==> config.mk <==
export PLATFORM = asap7
export DESIGN_NAME = tag_mac_scheduler_flat
export DESIGN_NICKNAME = d
export VERILOG_FILES = /design/src/rtl/tag_mac_scheduler_if.sv /design/src/rtl/tag_mac_scheduler.sv /design/src/flat_wrapper.sv
export SDC_FILE = /design/constraint.sdc
export NUM_CORES = 1
export LEC_CHECK = 0
export BUFFER_PORTS_ARGS = -buffer_cell BUFx3_ASAP7_75t_R
export CORE_MARGIN = 1
export CORE_UTILIZATION = 40
export CORNER = TC
export DETAILED_ROUTE_END_ITERATION = 16
export REMOVE_ABC_BUFFERS = 1
export SKIP_CTS_REPAIR_TIMING = 1
export SYNTH_ARGS = -nofsm -noshare
export SYNTH_HDL_FRONTEND = slang
export SYNTH_SLANG_ARGS = --single-unit
==> constraint.sdc <==
# times in ps, capacitances in fF
create_clock -name input_clock -period 350 [get_ports input_clock]
set_clock_uncertainty 10 [all_clocks]
set_input_delay 0 -clock input_clock [delete_from_list [all_inputs] [get_ports input_clock]]
set_output_delay 0 -clock input_clock [all_outputs]
set_load 2 [all_outputs]
==> src/rtl/tag_mac_scheduler_if.sv <==
// Bundles the scheduler's control, symbol-stream, reader-response and
// switch-gating signals; the scheduler uses the slave view.
interface tag_mac_scheduler_if;
   logic        start_pulse;
   logic [7:0]  frame_len;
   logic [19:0] channel_mask;
   logic [19:0] symbol_data;
   logic        symbol_valid;
   logic        symbol_ready;
   logic        ack_valid;
   logic        ack_in;
   logic        trigger_signal;
   logic [19:0] control_signal;
   logic [19:0] data_out;
   logic        frame_rewind;
   logic        busy;
   logic        tx_done;
   logic        tx_fail;

   modport master (
      output start_pulse, frame_len, channel_mask, symbol_data, symbol_valid,
             ack_valid, ack_in,
      input  symbol_ready, trigger_signal, control_signal, data_out,
             frame_rewind, busy, tx_done, tx_fail
   );

   modport slave (
      input  start_pulse, frame_len, channel_mask, symbol_data, symbol_valid,
             ack_valid, ack_in,
      output symbol_ready, trigger_signal, control_signal, data_out,
             frame_rewind, busy, tx_done, tx_fail
   );
endinterface

==> src/rtl/tag_mac_scheduler.sv <==
// Random-access transmit scheduler: binary-exponential backoff, symbol-timed
// frame streaming onto the switch gating stage, ACK wait and retry.
module tag_mac_scheduler #(
   parameter int          SLOT_LEN    = 64,
   parameter int          SYM_LEN     = 16,
   parameter int          CW_MIN      = 4,
   parameter int          CW_MAX      = 64,
   parameter int          MAX_RETRY   = 3,
   parameter int          ACK_TIMEOUT = 1024,
   parameter logic [15:0] LFSR_SEED   = 16'hACE1
) (
   input logic                 input_clock,
   input logic                 reset_n,
   tag_mac_scheduler_if.slave  bus
);
   localparam int BO_W   = $clog2(255 * SLOT_LEN + 1);
   localparam int HOLD_W = $clog2(SYM_LEN + 1);
   localparam int WAIT_W = $clog2(ACK_TIMEOUT + 1);

   typedef enum logic [1:0] {IDLE, BACKOFF, TX, WAIT_ACK} state_t;

   state_t            state, state_d;
   logic [15:0]       lfsr, lfsr_d;
   logic [8:0]        cw, cw_d, cw_next;
   logic [7:0]        attempt, attempt_d;
   logic [7:0]        len_q, len_d;
   logic [19:0]       mask_q, mask_d;
   logic [7:0]        words_left, words_d;
   logic [HOLD_W-1:0] hold_cnt, hold_d;
   logic [BO_W-1:0]   bo_cnt, bo_d;
   logic [WAIT_W-1:0] wait_cnt, wait_d;
   logic              trig_q, trig_d;
   logic [19:0]       ctrl_q, ctrl_d;
   logic [19:0]       data_q, data_d;
   logic              rewind_q, rewind_d;
   logic              done_q, done_d;
   logic              fail_q, fail_d;
   logic              busy_q;

   function automatic logic [BO_W-1:0] draw_backoff(input logic [7:0] rnd,
                                                    input logic [8:0] win);
      logic [7:0] slots;
      slots = rnd & 8'(win - 9'd1);
      return BO_W'(slots) * BO_W'(SLOT_LEN);
   endfunction

   // Window doubles until it saturates at CW_MAX.
   assign cw_next = (cw >= 9'(CW_MAX / 2)) ? 9'(CW_MAX) : {cw[7:0], 1'b0};

   assign bus.symbol_ready   = (state == TX) && (hold_cnt == '0) && (words_left != '0);
   assign bus.trigger_signal = trig_q;
   assign bus.control_signal = ctrl_q;
   assign bus.data_out       = data_q;
   assign bus.frame_rewind   = rewind_q;
   assign bus.busy           = busy_q;
   assign bus.tx_done        = done_q;
   assign bus.tx_fail        = fail_q;

   always_comb begin
      // NOTE: every signal assigned here gets a default first, so no path leaves one unassigned and infers a latch.
      state_d   = state;
      lfsr_d    = {lfsr[0] ^ lfsr[2] ^ lfsr[3] ^ lfsr[5], lfsr[15:1]};
      cw_d      = cw;
      attempt_d = attempt;
      len_d     = len_q;
      mask_d    = mask_q;
      words_d   = words_left;
      hold_d    = hold_cnt;
      bo_d      = bo_cnt;
      wait_d    = wait_cnt;
      trig_d    = trig_q;
      ctrl_d    = ctrl_q;
      data_d    = data_q;
      rewind_d  = 1'b0;
      done_d    = 1'b0;
      fail_d    = 1'b0;

      unique case (state)
         IDLE: begin
            if (bus.start_pulse) begin
               if (bus.frame_len == '0) begin
                  fail_d = 1'b1;
               end else begin
                  len_d     = bus.frame_len;
                  mask_d    = bus.channel_mask;
                  cw_d      = 9'(CW_MIN);
                  attempt_d = 8'd1;
                  bo_d      = draw_backoff(lfsr[7:0], 9'(CW_MIN));
                  state_d   = BACKOFF;
               end
            end
         end
         BACKOFF: begin
            if (bo_cnt == '0) begin
               state_d = TX;
               words_d = len_q;
               hold_d  = '0;
            end else begin
               bo_d = bo_cnt - BO_W'(1);
            end
         end
         TX: begin
            if (hold_cnt != '0) begin
               hold_d = hold_cnt - HOLD_W'(1);
            end else if (words_left != '0) begin
               if (bus.symbol_valid) begin
                  data_d  = bus.symbol_data;
                  trig_d  = 1'b1;
                  ctrl_d  = mask_q;
                  hold_d  = HOLD_W'(SYM_LEN - 1);
                  words_d = words_left - 8'd1;
               end else begin
                  // Underrun: drop to idle-clock mode but keep the switches enabled.
                  trig_d = 1'b0;
                  data_d = '0;
               end
            end else begin
               state_d = WAIT_ACK;
               trig_d  = 1'b0;
               ctrl_d  = '0;
               data_d  = '0;
               wait_d  = '0;
            end
         end
         WAIT_ACK: begin
            if (bus.ack_valid && bus.ack_in) begin
               done_d  = 1'b1;
               state_d = IDLE;
            end else if ((bus.ack_valid && !bus.ack_in) ||
                         (wait_cnt == WAIT_W'(ACK_TIMEOUT - 1))) begin
               if (attempt == 8'(MAX_RETRY)) begin
                  fail_d  = 1'b1;
                  state_d = IDLE;
               end else begin
                  attempt_d = attempt + 8'd1;
                  cw_d      = cw_next;
                  rewind_d  = 1'b1;
                  bo_d      = draw_backoff(lfsr[7:0], cw_next);
                  state_d   = BACKOFF;
               end
            end else begin
               wait_d = wait_cnt + WAIT_W'(1);
            end
         end
         default: state_d = IDLE;
      endcase
   end

   // NOTE: state is updated with non-blocking assignments so every register samples pre-edge values.
   always_ff @(posedge input_clock) begin
      if (!reset_n) begin
         state      <= IDLE;
         lfsr       <= LFSR_SEED;
         cw         <= '0;
         attempt    <= '0;
         len_q      <= '0;
         mask_q     <= '0;
         words_left <= '0;
         hold_cnt   <= '0;
         bo_cnt     <= '0;
         wait_cnt   <= '0;
         trig_q     <= 1'b0;
         ctrl_q     <= '0;
         data_q     <= '0;
         rewind_q   <= 1'b0;
         done_q     <= 1'b0;
         fail_q     <= 1'b0;
         busy_q     <= 1'b0;
      end else begin
         state      <= state_d;
         lfsr       <= lfsr_d;
         cw         <= cw_d;
         attempt    <= attempt_d;
         len_q      <= len_d;
         mask_q     <= mask_d;
         words_left <= words_d;
         hold_cnt   <= hold_d;
         bo_cnt     <= bo_d;
         wait_cnt   <= wait_d;
         trig_q     <= trig_d;
         ctrl_q     <= ctrl_d;
         data_q     <= data_d;
         rewind_q   <= rewind_d;
         done_q     <= done_d;
         fail_q     <= fail_d;
         busy_q     <= (state_d != IDLE);
      end
   end
endmodule

==> src/flat_wrapper.sv <==
// flat-port wrapper written by rule: the top's interface ports become plain ports
module tag_mac_scheduler_flat 
#(
   parameter int          SLOT_LEN    = 64,
   parameter int          SYM_LEN     = 16,
   parameter int          CW_MIN      = 4,
   parameter int          CW_MAX      = 64,
   parameter int          MAX_RETRY   = 3,
   parameter int          ACK_TIMEOUT = 1024,
   parameter logic [15:0] LFSR_SEED   = 16'hACE1
)
  (input_clock, reset_n, bus_start_pulse, bus_frame_len, bus_channel_mask, bus_symbol_data, bus_symbol_valid, bus_ack_valid, bus_ack_in, bus_symbol_ready, bus_trigger_signal, bus_control_signal, bus_data_out, bus_frame_rewind, bus_busy, bus_tx_done, bus_tx_fail);
  tag_mac_scheduler_if bus_i ();
  input logic input_clock;
  input logic reset_n;
  input wire logic [$bits(bus_i.start_pulse)-1:0] bus_start_pulse;
  input wire logic [$bits(bus_i.frame_len)-1:0] bus_frame_len;
  input wire logic [$bits(bus_i.channel_mask)-1:0] bus_channel_mask;
  input wire logic [$bits(bus_i.symbol_data)-1:0] bus_symbol_data;
  input wire logic [$bits(bus_i.symbol_valid)-1:0] bus_symbol_valid;
  input wire logic [$bits(bus_i.ack_valid)-1:0] bus_ack_valid;
  input wire logic [$bits(bus_i.ack_in)-1:0] bus_ack_in;
  output wire logic [$bits(bus_i.symbol_ready)-1:0] bus_symbol_ready;
  output wire logic [$bits(bus_i.trigger_signal)-1:0] bus_trigger_signal;
  output wire logic [$bits(bus_i.control_signal)-1:0] bus_control_signal;
  output wire logic [$bits(bus_i.data_out)-1:0] bus_data_out;
  output wire logic [$bits(bus_i.frame_rewind)-1:0] bus_frame_rewind;
  output wire logic [$bits(bus_i.busy)-1:0] bus_busy;
  output wire logic [$bits(bus_i.tx_done)-1:0] bus_tx_done;
  output wire logic [$bits(bus_i.tx_fail)-1:0] bus_tx_fail;
  assign bus_i.start_pulse = bus_start_pulse;
  assign bus_i.frame_len = bus_frame_len;
  assign bus_i.channel_mask = bus_channel_mask;
  assign bus_i.symbol_data = bus_symbol_data;
  assign bus_i.symbol_valid = bus_symbol_valid;
  assign bus_i.ack_valid = bus_ack_valid;
  assign bus_i.ack_in = bus_ack_in;
  assign bus_symbol_ready = bus_i.symbol_ready;
  assign bus_trigger_signal = bus_i.trigger_signal;
  assign bus_control_signal = bus_i.control_signal;
  assign bus_data_out = bus_i.data_out;
  assign bus_frame_rewind = bus_i.frame_rewind;
  assign bus_busy = bus_i.busy;
  assign bus_tx_done = bus_i.tx_done;
  assign bus_tx_fail = bus_i.tx_fail;
  tag_mac_scheduler #(.SLOT_LEN(SLOT_LEN), .SYM_LEN(SYM_LEN), .CW_MIN(CW_MIN), .CW_MAX(CW_MAX), .MAX_RETRY(MAX_RETRY), .ACK_TIMEOUT(ACK_TIMEOUT), .LFSR_SEED(LFSR_SEED)) u_core (.input_clock(input_clock), .reset_n(reset_n), .bus(bus_i));
endmodule
; Yosys cells after proc, flatten, opt, wreduce, memory -nomap -nowiden
; Cells that the tools add are included.
[classes]
add_sub_neg = 6
n_lt_le_gt_ge = 1
eq_ne = 20
muxes = 58
n_bitwise = 9
reduce_logical = 27
[op_table]
columns = operator, count
row1 = $mux W14, 6
row2 = $mux W20, 4
row3 = $mux W8, 9
row4 = $mux W9, 6
row5 = $mux W11, 4
row6 = $pmux W14 S3, 1
row7 = $pmux W8 S2, 2
row8 = $ne A2 B2 Y1 const B, 11
row9 = $pmux W11 S2, 1
row10 = $mux W5, 4
row11 = $pmux W9 S2, 1
row12 = $sub A8 B1 Y8 const B, 2
row13 = $logic_not A14 Y1, 1
row14 = $mux W2, 7
row15 = $sub A14 B1 Y14 const B, 1
row16 = $add A11 B1 Y11 const B, 1
row17 = $eq A11 B10 Y1 const B, 1
row18 = $mux W1, 10
row19 = $pmux W5 S2, 1
row20 = $reduce_and A5 Y1, 2
row21 = $ge A9 B6 Y1 const B, 1
row22 = $add A8 B1 Y8 const B, 1
row23 = $and A8 B8 Y8, 1
row24 = $eq A8 B2 Y1 const B, 1
row25 = 25 further kinds, 42
[totals]
ff_bits = 146
input_bits = 54

; Longest topological paths before layout
; Gate-level depths: netlist of run 1.
[logic_depth]
ltp_word = 8
depth_mapped = 7
mapped_depth_nobuf = 5

==> impl_metrics.json, run 1 <==
{
  "setup_viol": 0,
  "worstHoldEndpoint": "u_core.mask_q[14]$_SDFFE_PN0P_",
  "path_cells": "AND5x1 -> AND3x1 -> AND2x4 -> BUFx3",
  "rows": 57,
  "die_x_um": 17.6,
  "yosysTopAreaCellShare": 0.426,
  "use_m4": 0.0274,
  "use_m2": 0.181,
  "dr_wl_m3_um": 1080,
  "p_leak_nw": 126,
  "clock_latency_ps": 85,
  "yosysMostFrequentCell": "DFFHQNx1",
  "syn_inst": 735,
  "nNetsFinal": 1078,
  "ir_worst_vdd_mv": 6.29,
  "dp.final_hpwl_um": 1400,
  "period_needed_ps": 326,
  "grtUsageTotal": 0.0778,
  "hold_depth": 5,
  "core_um2": 239,
  "grt_start_max_net_pins": 68,
  "rsz0062_at_grt": "false",
  "worstPathArrival_ps": 316,
  "avgRoutedWirePerCell_um": 1.89,
  "cts_sinks": 142,
  "overflow": 0,
  "ios": 100,
  "hold_path_class": "in -> reg",
  "dr.pass1.iters": 5,
  "fmax_mhz": 3060,
  "ys_ff_latch": 142,
  "hold_violations": 21,
  "cp.required_ps": 340,
  "netlist_top_cells_area": "DFFHQNx1 43%, AO32x1 5.6%, AND2x2 5.5%, OA211x2 5.0%, NAND2x1 4.8%",
  "gp_congestion": 0.531,
  "ant_nets": 0,
  "cts_tree": "built",
  "max_stage_delay_ps": 61,
  "dieArea_um2": 310,
  "drt_iter0_drc": 208,
  "async_reset_ff_frac": 0,
  "final_cells": 1151,
  "vias_per_cell": 6.89,
  "synthTopCellsByCount": "142 x DFFHQNx1, 102 x INVx1, 61 x AND2x2",
  "timing.hold.ws_ps": -13.2,
  "rrSetupSlack_ps": 25,
  "busiest_layer": "M2",
  "r2r_cells": 5,
  "min_from": "bus_channel_mask[14]",
  "r2r-start": "u_core.wait_cnt[6]$_SDFFE_PN0P_",
  "startpoint_type": "register",
  "drive_gt1_frac": 0.485,
  "timing.rr.end": "u_core.bo_cnt[9]$_SDFFE_PN0P_",
  "ys_seq_area_frac": 0.426,
  "drt-m2-wl_um": 852,
  "die_h_um": 17.6,
  "port_buffers": 99,
  "yosys_warnings": 1,
  "worst_path_max_delay_cell": "DFFHQNx1",
  "syn_area_um2": 97.3,
  "first_global_vias": 6570,
  "relSlewSlack": 0.602,
  "status": "finished, violations left",
  "power_density_nw_per_um2": 14800,
  "area_growth_pct": 33.1,
  "clockRootBuffer": "BUFx4",
  "period_share": 0.932,
  "wl_um": 2180,
  "cts.clk_slew.worst_paths_ps": 17,
  "ys.flop_type": "DFFHQNx1",
  "post_synth.cell_area_avg_um2": 0.132,
  "drv_cap": 0,
  "utilization": 0.541,
  "crit_fanout": 21,
  "critPathCaptureType": "output pin",
  "drc": 0,
  "initial_core_util": 0.406,
  "grt_pass1_wl_um": 3130,
  "violations": "hold timing",
  "tightest_slew_ps": 127,
  "via_count": 7932,
  "synth.largest_area_cell": "DFFHQNx1",
  "wl_m4_um": 192,
  "grt_use_m3": 0.153,
  "synth_cell_type_count": 39,
  "report.final.slew_viol_count": 0,
  "cts_buffer_depth": 2,
  "cts_buffers": 17,
  "dp.cells": 926,
  "antennaDiodeCount": 0,
  "htreeDepth": 4,
  "crit_type": "reg -> out"
}
## power breakdown
| part | internal, mW | leakage (nW) | total (mW) | switching, mW |
|---|---|---|---|---|
| clock | 0.296 | 8.52 | 0.522 | 0.226 |
| combinational | 0.368 | 86.0 | 0.736 | 0.368 |
| sequential | 0.600 | 31.5 | 0.658 | 0.0578 |
| total | 1.26 | 126 | 1.92 | 0.652 |
## placed cells by master, fill, tap and decap left out, drive strengths merged
cell type and instances:
AND2 61, AND3 34, AND4 23, AND5 5, AO21 17, AO211 1, AO22 2, AO221 10
AO31 4, AO32 47, AOI21 8, AOI211 8, AOI22 1, AOI221 1, BUF 337, CKINVDC 7
DFFHQN 142, INV 106, NAND2 53, NAND3 2, NOR2 22, NOR3 1, OA21 15, OA211 42
OA22 2, OA221 1, OA31 2, OAI21 5, OAI22 20, OR2 13, OR3 18, OR4 10
OR5 6, XNOR2 8, XOR2 3
## metal layers
metal  part of all wire  vias to the layer above
M1                    -                     3186
M2                 0.39                     4258
M3                 0.50                      427
M4                0.088                       61
M5                0.024                        0
M6                    0                        0
M7                    0                        -
## per-stage QoR
stage / total power [mW] / setup TNS [ps] / setup WS, ps / cell area, um^2
5_1_grt: 1.98 / 0 / 7.62 / 130
2_1_floorplan: 1.22 / -7474 / -165 / 93.8
3_3_place_gp: 1.34 / 0 / 31.5 / 108
4_1_cts: 1.86 / 0 / 3.00 / 115
3_5_place_dp: 1.35 / 0 / 27.4 / 108
6_report: 1.92 / 0 / 23.6 / 130
## worst max path at each step
stage | from | endpoint | slack, ps | cells after the start
floorplan | u_core.state[0]$_SDFF_PN0_ | u_core.attempt[4]$_SDFFE_PN0P_ | -165 | 5
global placement | u_core.wait_cnt[6]$_SDFFE_PN0P_ | u_core.bo_cnt[9]$_SDFFE_PN0P_ | 31 | 5
detailed placement | u_core.wait_cnt[6]$_SDFFE_PN0P_ | u_core.bo_cnt[9]$_SDFFE_PN0P_ | 27 | 5
CTS | u_core.hold_cnt[4]$_SDFFE_PN0P_ | bus_symbol_ready | 3 | 4
global route | u_core.hold_cnt[2]$_SDFFE_PN0P_ | bus_symbol_ready | 8 | 4
finish | u_core.hold_cnt[2]$_SDFFE_PN0P_ | bus_symbol_ready | 24 | 4
## registers in the layout, indices dropped and copies added (netlist names), 2 cells and up
register	count
u_core.bus.control_signal	20
u_core.bus.data_out	20
u_core.mask_q	20
u_core.lfsr	16
u_core.bo_cnt	14
u_core.wait_cnt	11
u_core.attempt	8
u_core.len_q	8
u_core.words_left	8
u_core.cw	5
u_core.hold_cnt	5
u_core.state	2
## cell type report
class / count / area (um^2)
clock buffers: 21 / 4.56
clock inverters: 11 / 2.74
fillers: 1178 / 110
inverters: 102 / 4.46
multi-input cells: 445 / 48.0
flip-flops and latches: 142 / 41.4
well taps: 114 / 3.32
repair buffers: 316 / 25.0
## kinds of logic (layout without fill, tap and decap cells)
family          count (synthesis)  in the layout  share of synthesized area
simple gates                  248            248                      0.234
flops                         142            142                      0.426
buf+inv                       148            450                     0.0814
xor+xnor                       11             11                     0.0181
compound gates                186            186                      0.241
## worst max-delay path, delay by kind of cell (launching register included)
kind,cells,cell delay (ps)
AND/OR/NAND/NOR,3,142
flip-flops,1,61
buffers and inverters,1,26
Power figures use the tool's default switching activity.
==> run 2, diff against run 1 <==
==> constraint.sdc (replaced) <==
# times in ps, capacitances in fF
create_clock -name input_clock -period 350 [get_ports input_clock]
set_clock_uncertainty 10 [all_clocks]
set_input_delay 17.5 -clock input_clock [delete_from_list [all_inputs] [get_ports input_clock]]
set_output_delay 17.5 -clock input_clock [all_outputs]
set_load 2 [all_outputs]
==> impl_metrics.json, run 2 (synthesis gave the netlist of run 1 again) <==
{
  "report.final.slew_viol_count": 0,
  "worstPathArrival_ps": 307,
  "regArea_um2": 41.4,
  "hold_violations": 0,
  "p_sw_mw": 0.643,
  "vias_per_cell": 6.91,
  "worst_path_max_delay_cell": "DFFHQNx1",
  "cts_tree": "built",
  "rrSetupSlack_ps": 20,
  "path_cells": "AND5x2 -> AND3x2 -> AND2x6 -> BUFx3",
  "rsz0062_at_grt": "false",
  "area_growth_pct": 30.2,
  "critPathCaptureType": "output pin",
  "crit_fanout": 21,
  "drv_cap": 0,
  "cp.required_ps": 323,
  "startpoint_type": "register",
  "dr.pass1.iters": 4,
  "ant_nets": 0,
  "dr_wl_m3_um": 1090,
  "ir_worst_vdd_mv": 6.15,
  "core_um2": 239,
  "clock_latency_ps": 85,
  "grt_start_max_net_pins": 54,
  "first_global_vias": 6703,
  "nNetsFinal": 1062,
  "wl_um": 2180,
  "port_buffers": 99,
  "tightest_slew_ps": 129,
  "hold_path_class": "in -> reg",
  "initial_core_util": 0.406,
  "clock_power_share": 0.248,
  "power_density_nw_per_um2": 14600,
  "period_needed_ps": 334,
  "final_common_cell": "BUFx2",
  "dp.final_hpwl_um": 1430,
  "wl_m4_um": 185,
  "internal_power_mw": 1.20,
  "seq_power_share": 0.355,
  "n_fill_cell": 1182,
  "p_comb_frac": 0.398,
  "antennaDiodeCount": 0,
  "drc": 0,
  "tns_ps": 0,
  "multi_input_area_um2": 48.2,
  "drive_gt1_frac": 0.479,
  "max_stage_delay_ps": 65,
  "die_h_um": 17.6,
  "dieArea_um2": 310,
  "via_count": 7843,
  "rows": 57,
  "htreeDepth": 4,
  "cts_buffers": 17,
  "grt_pass1_wl_um": 3180,
  "period_share": 0.955,
  "design_power_total_mw": 1.85,
  "overflow": 0,
  "cts.clk_slew.worst_paths_ps": 16,
  "grtUsageTotal": 0.0787,
  "gp_congestion": 0.532,
  "swShare": 0.348,
  "avgRoutedWirePerCell_um": 1.92,
  "setup_viol": 0,
  "clockRootBuffer": "BUFx4",
  "cts_buffer_depth": 2,
  "ios": 100,
  "fmax_mhz": 2990,
  "status": "finished clean",
  "die_x_um": 17.6,
  "crit_type": "reg -> out",
  "final_cell_mix": "178 x BUFx2, 142 x DFFHQNx1, 120 x BUFx3",
  "relSlewSlack": 0.597,
  "cts_sinks": 142,
  "p_leak_nw": 123,
  "drt_iter0_drc": 128,
  "top_layer": "M5",
  "drt-m2-wl_um": 861
}
==> run 2: per-stage QoR <==
step / instances / cell area (um^2) / util / hold slack [ps] / worst slack [ps]
after floorplan: 689 / 93.8 / - / 2.21 / -165
after global placement: 926 / 108 / 0.452 / 36.1 / 26.4
after detailed placement: 926 / 108 / 0.452 / 36.2 / 23.0
after CTS: 958 / 114 / 0.474 / -49.5 / -14.6
after global routing: 1135 / 127 / 0.529 / 0.687 / 4.39
final: 1135 / 127 / 0.529 / 3.83 / 15.9
==> run 2: power by group through the flow <==
stage               Clock [mW]  Sequential (mW)  Combinational, mW
detailed placement           0            0.672              0.674
floorplan                    0            0.680              0.543
finish                   0.458            0.655              0.735
CTS                      0.461            0.656              0.676
global placement             0            0.671              0.665
global route             0.478            0.659              0.768
==> run 2: critical path: cells and delay by family (launching register included) <==
| family | cells | cell delay [ps] |
|---|---|---|
| simple gates | 3 | 127 |
| buf+inv | 1 | 25 |
| flops | 1 | 65 |
==> run 2: worst paths after layout <==
| check | start | cells past startpoint | endpoint |
|---|---|---|---|
| worst min register to register | u_core.lfsr[11]$_SDFF_PN1_ | 1 | u_core.lfsr[10]$_SDFF_PN1_ |
| worst max-delay path | u_core.hold_cnt[2]$_SDFFE_PN0P_ | 4 | bus_symbol_ready |
| worst min-delay path | bus_symbol_valid | 4 | u_core.bus.data_out[6]$_SDFFE_PN0P_ |
| worst max register to register | u_core.wait_cnt[1]$_SDFFE_PN0P_ | 5 | u_core.attempt[7]$_SDFFE_PN0P_ |
==> run 2: cell type report <==
class | count | area share
Timing Repair Buffer | 300 | 0.188
Multi-Input combinational cell | 445 | 0.381
Sequential cell | 142 | 0.327
Tap cell | 114 | 0.0262
Clock inverter | 12 | 0.0132
Inverter | 102 | 0.0352
Clock buffer | 20 | 0.0297
==> run 2: layer usage <==
layer | track usage | vias up
M1 | - | 3154
M2 | 0.182 | 4242
M3 | 0.157 | 398
M4 | 0.0270 | 49
M5 | 0.0187 | 0
M6 | 0 | 0
M7 | 0 | -
